### src/rtl/i2c_slave_port.sv
`timescale 1ns/1ps
`default_nettype none
// ============================================================================
// Module   : i2c_slave_port
// Brief    : Byte-level I2C target, bus bytes <-> CLK-domain byte stream.
//            Define I2C_SLAVE_MSB_FIRST_EN for standard MSB-first bit order.
// Revision : 1.0 - initial release
// ============================================================================
module i2c_slave_port #(
    parameter int                       ADDRESSLENGTH = 7,
    parameter logic [ADDRESSLENGTH-1:0] SLAVE_ADDR    = 7'h2A
) (
    input  logic       CLK,
    input  logic       RST,
    input  logic       scl_i,
    input  logic       sda_i,
    output logic       sda_oe,
    output logic [7:0] wr_data,
    output logic       wr_valid,
    output logic       rd_req,
    input  logic [7:0] rd_data,
    output logic       busy
);

    typedef enum logic [3:0] {
        S_IDLE      = 4'd0,
        S_ADDR      = 4'd1,
        S_RW        = 4'd2,
        S_ADDR_ACK  = 4'd3,
        S_RX_BYTE   = 4'd4,
        S_RX_ACK    = 4'd5,
        S_TX_BYTE   = 4'd6,
        S_TX_ACK    = 4'd7,
        S_WAIT_STOP = 4'd8
    } state_t;

    localparam logic [3:0] c_ADDR_LAST = 4'(ADDRESSLENGTH - 1);

    // [0],[1] synchroniser, [2] history
    logic [2:0] r_scl_sync, r_sda_sync;
    logic       r_scl_rise, r_scl_fall, r_start, r_stop;
    logic       w_scl_rise, w_scl_fall, w_start, w_stop, w_bit;

    state_t                   r_state, w_state;
    logic [3:0]               r_cnt, w_cnt, w_cnt_inc;
    logic [ADDRESSLENGTH-1:0] r_addr, w_addr, w_addr_shift;
    logic [7:0]               r_rx, w_rx, w_rx_shift;
    logic [7:0]               r_tx, w_tx;
    logic [2:0]               w_tx_idx;
    logic                     r_rw, w_rw;
    logic                     r_oe, w_oe;
    logic                     r_ack_on, w_ack_on;
    logic [7:0]               r_wr_data, w_wr_data;
    logic                     r_wr_pend, w_wr_pend, r_wr_valid;
    logic                     r_rd_arm, w_rd_arm, r_rd_req;
    logic                     r_busy, w_busy;

    assign w_scl_rise = r_scl_sync[1] & ~r_scl_sync[2];
    assign w_scl_fall = ~r_scl_sync[1] & r_scl_sync[2];
    assign w_start    = r_scl_sync[1] & r_scl_sync[2] & ~r_sda_sync[1] & r_sda_sync[2];
    assign w_stop     = r_scl_sync[1] & r_scl_sync[2] & r_sda_sync[1] & ~r_sda_sync[2];
    // the history FF holds the level that produced the registered event
    assign w_bit      = r_sda_sync[2];
    assign w_cnt_inc  = (r_cnt == 4'hF) ? r_cnt : r_cnt + 4'd1;

`ifdef I2C_SLAVE_MSB_FIRST_EN
    assign w_addr_shift = {r_addr[ADDRESSLENGTH-2:0], w_bit};
    assign w_rx_shift   = {r_rx[6:0], w_bit};
    assign w_tx_idx     = 3'd7 - r_cnt[2:0];
`else
    assign w_addr_shift = {w_bit, r_addr[ADDRESSLENGTH-1:1]};
    assign w_rx_shift   = {w_bit, r_rx[7:1]};
    assign w_tx_idx     = r_cnt[2:0];
`endif

    always_ff @(posedge CLK) begin
        if (!RST) begin
            r_scl_sync <= 3'b111;
            r_sda_sync <= 3'b111;
            r_scl_rise <= 1'b0;
            r_scl_fall <= 1'b0;
            r_start    <= 1'b0;
            r_stop     <= 1'b0;
            r_state    <= S_IDLE;
            r_cnt      <= 4'd0;
            r_addr     <= '1;
            r_rx       <= 8'hFF;
            r_tx       <= 8'h00;
            r_rw       <= 1'b0;
            r_oe       <= 1'b0;
            r_ack_on   <= 1'b0;
            r_wr_data  <= 8'h00;
            r_wr_pend  <= 1'b0;
            r_wr_valid <= 1'b0;
            r_rd_arm   <= 1'b0;
            r_rd_req   <= 1'b0;
            r_busy     <= 1'b0;
        end else begin
            r_scl_sync <= {r_scl_sync[1:0], scl_i};
            r_sda_sync <= {r_sda_sync[1:0], sda_i};
            r_scl_rise <= w_scl_rise;
            r_scl_fall <= w_scl_fall;
            r_start    <= w_start;
            r_stop     <= w_stop;
            r_state    <= w_state;
            r_cnt      <= w_cnt;
            r_addr     <= w_addr;
            r_rx       <= w_rx;
            r_tx       <= w_tx;
            r_rw       <= w_rw;
            r_oe       <= w_oe;
            r_ack_on   <= w_ack_on;
            r_wr_data  <= w_wr_data;
            r_wr_pend  <= w_wr_pend;
            r_wr_valid <= r_wr_pend;
            r_rd_arm   <= w_rd_arm;
            r_rd_req   <= r_rd_arm;
            r_busy     <= w_busy;
        end
    end

    always_comb begin
        w_state   = r_state;
        w_cnt     = r_cnt;
        w_addr    = r_addr;
        w_rx      = r_rx;
        w_tx      = r_tx;
        w_rw      = r_rw;
        w_oe      = r_oe;
        w_ack_on  = r_ack_on;
        w_wr_data = r_wr_data;
        w_wr_pend = 1'b0;
        w_rd_arm  = 1'b0;
        w_busy    = r_busy;

        // requester presents the byte during the rd_req cycle
        if (r_rd_req) begin
            w_tx = rd_data;
        end

        if (r_stop) begin
            w_state  = S_IDLE;
            w_cnt    = 4'd0;
            w_oe     = 1'b0;
            w_ack_on = 1'b0;
            w_busy   = 1'b0;
        end else if (r_start) begin
            // busy survives a repeated START; the next address phase decides it
            w_state  = S_ADDR;
            w_cnt    = 4'd0;
            w_oe     = 1'b0;
            w_ack_on = 1'b0;
        end else begin
            case (r_state)
                S_ADDR: begin
                    if (r_scl_rise) begin
                        w_addr = w_addr_shift;
                        w_cnt  = w_cnt_inc;
                        if (r_cnt == c_ADDR_LAST) begin
                            w_state = S_RW;
                        end
                    end
                end
                S_RW: begin
                    if (r_scl_rise) begin
                        w_rw  = w_bit;
                        w_cnt = 4'd0;
                        if (r_addr == SLAVE_ADDR) begin
                            w_state = S_ADDR_ACK;
                            w_busy  = 1'b1;
                        end else begin
                            w_state = S_WAIT_STOP;
                            w_busy  = 1'b0;
                        end
                    end
                end
                S_ADDR_ACK: begin
                    if (r_scl_fall) begin
                        if (!r_ack_on) begin
                            w_oe     = 1'b1;
                            w_ack_on = 1'b1;
                            w_rd_arm = r_rw;
                        end else begin
                            w_ack_on = 1'b0;
                            if (r_rw) begin
                                w_oe    = ~r_tx[w_tx_idx];
                                w_cnt   = 4'd1;
                                w_state = S_TX_BYTE;
                            end else begin
                                w_oe    = 1'b0;
                                w_cnt   = 4'd0;
                                w_state = S_RX_BYTE;
                            end
                        end
                    end
                end
                S_RX_BYTE: begin
                    if (r_scl_rise) begin
                        w_rx  = w_rx_shift;
                        w_cnt = w_cnt_inc;
                        if (r_cnt == 4'd7) begin
                            w_wr_data = w_rx_shift;
                            w_wr_pend = 1'b1;
                            w_ack_on  = 1'b0;
                            w_state   = S_RX_ACK;
                        end
                    end
                end
                S_RX_ACK: begin
                    if (r_scl_fall) begin
                        if (!r_ack_on) begin
                            w_oe     = 1'b1;
                            w_ack_on = 1'b1;
                        end else begin
                            w_oe     = 1'b0;
                            w_ack_on = 1'b0;
                            w_cnt    = 4'd0;
                            w_state  = S_RX_BYTE;
                        end
                    end
                end
                S_TX_BYTE: begin
                    if (r_scl_fall) begin
                        if (r_cnt < 4'd8) begin
                            w_oe  = ~r_tx[w_tx_idx];
                            w_cnt = w_cnt_inc;
                        end else begin
                            w_oe    = 1'b0;
                            w_state = S_TX_ACK;
                        end
                    end
                end
                S_TX_ACK: begin
                    if (r_scl_rise) begin
                        if (!w_bit) begin
                            w_rd_arm = 1'b1;
                            w_cnt    = 4'd0;
                            w_state  = S_TX_BYTE;
                        end else begin
                            w_state = S_WAIT_STOP;
                        end
                    end
                end
                default: begin
                end
            endcase
        end
    end

    assign sda_oe   = r_oe;
    assign wr_data  = r_wr_data;
    assign wr_valid = r_wr_valid;
    assign rd_req   = r_rd_req;
    assign busy     = r_busy;

endmodule
`default_nettype wire

### config.mk
export PLATFORM = ihp-sg13g2
export DESIGN_NAME = i2c_slave_port
export DESIGN_NICKNAME = d
export VERILOG_FILES = /design/src/rtl/i2c_slave_port.sv
export SDC_FILE = /design/constraint.sdc
export NUM_CORES = 1
export LEC_CHECK = 0
export BUFFER_PORTS_ARGS = -buffer_cell sg13g2_buf_1
export CAP_MARGIN = 20
export CORE_UTILIZATION = 32
export CTS_BUF_LIST = sg13g2_buf_2 sg13g2_buf_4 sg13g2_buf_8
export DETAILED_ROUTE_END_ITERATION = 10
export RECOVER_POWER = 50
export SLEW_MARGIN = 20
export SYNTH_ARGS = -nofsm -noshare
export SYNTH_HDL_FRONTEND = slang
export SYNTH_SLANG_ARGS = --single-unit
### constraint.sdc
create_clock -name CLK -period 2 [get_ports CLK]
set_input_delay 0.4 -clock CLK [delete_from_list [all_inputs] [get_ports CLK]]
set_output_delay 0.4 -clock CLK [all_outputs]
set_load 0.1 [all_outputs]
# [Word level (Yosys, flattened, before mapping)]
# Cells that the tools add are included.
[classes] n_addsub=1 order_cmp=2 eq_ne=39 mux=50 n_bitwise=17 reduce_logical=20
[ops] cell="$mux W4" count=25
[ops] cell="$ne A3 B3 Y1 const B" count=12
[ops] cell="$ne A2 B2 Y1 const B" count=14
[ops] cell="$pmux W4 S7" count=1
[ops] cell="$reduce_and A13 Y1" count=2
[ops] cell="$eq A4 B3 Y1 const B" count=6
[ops] cell="$pmux W4 S6" count=1
[ops] cell="$reduce_and A4 Y1" count=5
[ops] cell="$mux W1" count=18
[ops] cell="$reduce_and A11 Y1" count=1
[ops] cell="$not A1 Y1" count=10
[ops] cell="$eq A4 B2 Y1 const B" count=2
[ops] cell="$reduce_bool A8 Y1" count=1
[ops] cell="$and A1 B1 Y1" count=7
[ops] cell="$eq A7 B6 Y1 const B" count=1
[ops] cell="$reduce_bool A7 Y1" count=1
[ops] cell="$reduce_bool A6 Y1" count=1
[ops] cell="$reduce_or A2 Y1" count=3
[ops] cell="$reduce_and A5 Y1" count=1
[ops] cell="$reduce_or A5 Y1" count=1
[ops] cell="$add A4 B1 Y4 const B" count=1
[ops] cell="$eq A4 B1 Y1 const B" count=1
[ops] cell="$eq A4 B4 Y1 const B" count=1
[ops] cell="$lt A3 B4 Y1 const B" count=1
[ops] cell="10 further kinds" count=12
[word_totals] ff_bits=57 input_bits=12 output_inout_bits=12 word_cells=150

# [Depth between registers and ports, before layout]
[depth] word_depth=7 mapped_depth=7 depth_no_buf=6

# [Worst setup path after synthesis]
# Ideal clock, no wire load.
[synth_path] kind="input-to-reg" start="input port RST" end="register r_cnt[1]" arrival_ns=1.174 required_ns=1.873 path_slack_ns=0.699 cell_stages=6 n_path_buf=1 cell_sequence="buf_1 > inv_1 > nor2_1 > nand2b_1 > or4_1 > o21ai_1"
[synth_via] elab_chain_cells=2
[synth_lines] element="start: declaration" line_no="14" text="input logic RST,"
[synth_lines] element="$not A1 Y1 (no line)"
[synth_lines] element="$reduce_or A3 Y1 (no line)"
[synth_lines] element="end signal: assignment" line_no="106" text="r_cnt <= w_cnt;"
[synth_lines] element="end: declaration" line_no="45" text="logic [3:0] r_cnt, w_cnt, w_cnt_inc;"
# No other way between the ends.
# A chain may end at the register's enable or synchronous reset.

# [Worst setup path after layout]
[layout_path] start="register r_state[2]" end="register r_cnt[0]"
[layout_via] elab_chain_cells=4 elab_cells_between_ends=21 cone_classes="eq/ne: 17; mux: 1; reduce/logical: 3"
[layout_lines] element="start: declaration" line_no="44" text="state_t r_state, w_state;"
[layout_lines] element="start signal: assignment" line_no="105" text="r_state <= w_state;"
[layout_lines] element="$eq A4 B1 Y1 / $eq A4 B3 Y1 (equally long branches)" line_no="154" text="case (r_state)"
[layout_lines] element="$reduce_or A2 Y1 (no line)"
[layout_lines] element="$reduce_bool A6 Y1 (no line) / $ne A2 B1 Y1 (equally long branches)"
[layout_lines] element="$reduce_and A11 Y1 (no line)"
# Parallel ways exist; a longest one is shown, timed or not.

==> summary.txt <==
Status
  – Outcome: complete, no violations

Setup path
  – Peak fanout along the critical path: 8
  – R2R setup slack: 340 ps
  – Largest stage delay on the critical path: 350 ps
  – Critical path endpoint category: register
  – Critical Path Source Type: register
  – Crit Path Category: reg2reg
  – Data arrival at the endpoint of the critical path: 1780 ps
  – Critical Path RT: 2120 ps
  – Slowest CP cell: sg13g2_nand4_1
  – Worst path cell trace: buf_1 > and2_1 > o21ai_1 > a221oi_1 > nand4_1 > nor4_1 > nand2b_1

Global routing
  – Leftover overflow at the end of global routing: 0
  – First-pass GRT wire length: 14100 um
  – Initial antenna violation count: 0
  – Total global-route track usage: 4.64%
  – Largest net degree at the start of global routing: 9
  – Via count of the first global-routing pass: 2318

Routing
  – WL Metal4: 266 um
  – # DRC: 0
  – Detailed-route via count: 2273
  – Drt pass-1 iters: 4
  – Routed WL per cell: 21.5 um
  – Routed vias/inst: 5.71
  – 1st-iter DRT viols: 124
  – Sum of routed wire segments on Metal2: 4600 um
  – Metal3 WL post-DR: 3650 um
  – Antenna-violating nets left: 0
  – Routed WL: 8540 um

Flow run
  – Max Cap Viol: 0

Die
  – Total core area: 15800 um2
  – Die height: 162 um
  – Ports placed on the boundary: 24
  – Initial core utilization: 32.7%
  – Std cell rows: 33
  – Die W: 162 um
  – Die area: 26200 um2
  – Inserted tap cell count: 0

Synth
  – Sequential share of the synthesized area: 53.1%
  – Largest cells by area after synthesis: sg13g2_dfrbpq_1 53%, sg13g2_nand2_1 6.2%, sg13g2_nand2b_1 4.6%
  – Syn. warnings: 1
  – Leading register cell type out of synthesis: sg13g2_dfrbpq_1
  – Total standard cell area after synthesis: 5160 um2
  – Most common cell in the netlist: sg13g2_dfrbpq_1
  – Syn avg cell area: 16.8 um2
  – List of most frequent post-synthesis cells: 56 x sg13g2_dfrbpq_1, 44 x sg13g2_nand2_1, 26 x sg13g2_nand2b_1, 26 x sg13g2_nand3_1, 21 x sg13g2_a21oi_1
  – Distinct cells, synth: 35
  – Post-synthesis cell type with the largest combined area: sg13g2_dfrbpq_1
  – #FFs+latches synth: 56
  – Number of instances in the synthesized netlist: 307
  – Synth top area share: 53.1%

Clocking
  – Total of hold buffers inserted after clock tree synthesis: 0
  – Number of clock sinks: 56
  – Longest Clk Path Bufs: 2
  – Clock input transition at the sequential cells of the worst setup and hold paths: 50 ps
  – Count of buffers added by post-CTS timing repair for setup: 0
  – Max H-tree Level: 3
  – Number of gates resized after CTS: 0
  – Source-to-sink clock delay at the later pin of the worst-skew pair: 230 ps
  – CTS buffer count: 9
  – TritonCTS clock tree: done
  – Clock root buffer: sg13g2_buf_4

Place
  – Detailed placement HPWL: 6550 um
  – Final RePlAce weighted congestion: 0.458
  – Input/output buffers: 23

Hold path
  – Class of the tightest hold or removal check: reg2reg

Timing
  – Highest attainable clock frequency: 0.601 GHz
  – Final hold violation count: 0
  – Clock skew after layout: 4.13 ps
  – Measured slew at the worst slew-check pin: 445 ps
  – Number of setup violations in the final report: 0
  – Final critical-path share of the clock period: 83.2%
  – Worst slew margin: 82.2%
  – Setup Total Neg Slack: 0 ps
  – Shortest period the worst path allows: 1660 ps
  – Final count of pins violating max slew: 0
  – RSZ-0062 raised after global routing: false
  – Max-fanout violation count: 0

Final layout
  – Fill count: 1050
  – Post-layout utilization of the core: 36.9%
  – Fraction of final layout cells with drive strength greater than 1: 3.52%
  – Synth-to-Final Area Change: 12.9%
  – Antenna Cells: 0
  – Final net count: 412

Power
  – P per Cell Area: 336 nW/um2
  – Static leakage: 0.634 uW
  – Max VDD drop: 4.84 mV
[power by group]
part | switching, uW | internal, uW
clock network | 224 | 166
logic | 65.6 | 28.5
registers | 6.43 | 1470
total | 296 | 1660
[cell type report]
| class | count | area (um2) | share of cell area, % |
|---|---|---|---|
| Timing Repair Buffer | 40 | 290 | 4.98 |
| Clock buffer | 9 | 131 | 2.24 |
| Tie cell | 56 | 406 | 6.97 |
| Inverter | 12 | 65.3 | 1.12 |
| Sequential cell | 56 | 2740 | 47.1 |
| Multi-Input combinational cell | 225 | 2190 | 37.6 |
[final timing paths]
check	from	to	cells after the start
min	r_sda_sync[1]	r_start	1
max reg2reg	r_state[2]	r_cnt[0]	7
max	r_state[2]	r_cnt[0]	7
min reg2reg	r_sda_sync[1]	r_start	1
[worst max-delay path, delay by kind of cell (launching register included)]
family | cells | cell delay [ps]
compound gates | 2 | 340
simple gates | 4 | 780
buf+inv | 1 | 170
flops | 1 | 240
[cells in the final DEF (no fill, tap or decap), types with 3 or more instances in the layout]
cell type	synthesis	final
sg13g2_or3_1	4	4
sg13g2_a221oi_1	3	3
sg13g2_nand2b_1	26	26
sg13g2_nor3_1	10	10
sg13g2_mux2_1	9	9
sg13g2_a21oi_1	21	21
sg13g2_a22oi_1	4	4
sg13g2_o21ai_1	14	14
sg13g2_buf_4	0	9
sg13g2_buf_1	10	40
sg13g2_tiehi	1	56
sg13g2_inv_1	12	12
sg13g2_dfrbpq_1	56	56
sg13g2_nand3_1	26	26
sg13g2_nor2b_1	7	7
sg13g2_nand3b_1	4	4
sg13g2_nand2_1	44	44
sg13g2_and2_1	17	17
sg13g2_nor2_1	14	15
sg13g2_nor4_1	4	4
[sequential cells by signal (all words and copies together), names as in the netlist, 3 cells and up]
signal      flops
r_tx            8
wr_data         8
r_addr          7
r_rx            7
r_cnt           4
r_state         4
r_scl_sync      3
r_sda_sync      3
[stage by stage]
stage               hold WS [ps]  std cells  total power [uW]  setup WS [ps]  cell area, um2
CTS                          264        398              1980            363            5830
global route                 279        398              2040            199            5830
detailed placement           251        389              1590            386            5700
global placement             240        389              1590            443            5700
finish                       260        398              1960            337            5830
floorplan                    235        362              1560            699            5560
[kinds of logic after synthesis]
family | share of synthesized area (%)
AND/OR/NAND/NOR | 29.0
flip-flops | 53.1
AO/OA/AOI/OAI | 8.33
buffers and inverters | 4.18
multiplexers | 4.64
XOR/XNOR | 0.562
other | 0.141
[per-layer routing]
layer,GRT usage (%),part of all wire [%],vias up
Metal1,-,-,1217
Metal2,11.7,54,993
Metal3,7.31,43,61
Metal4,0,3.1,2
Metal5,0,0.26,-
Note: power is estimated with default switching activity, not from simulation.
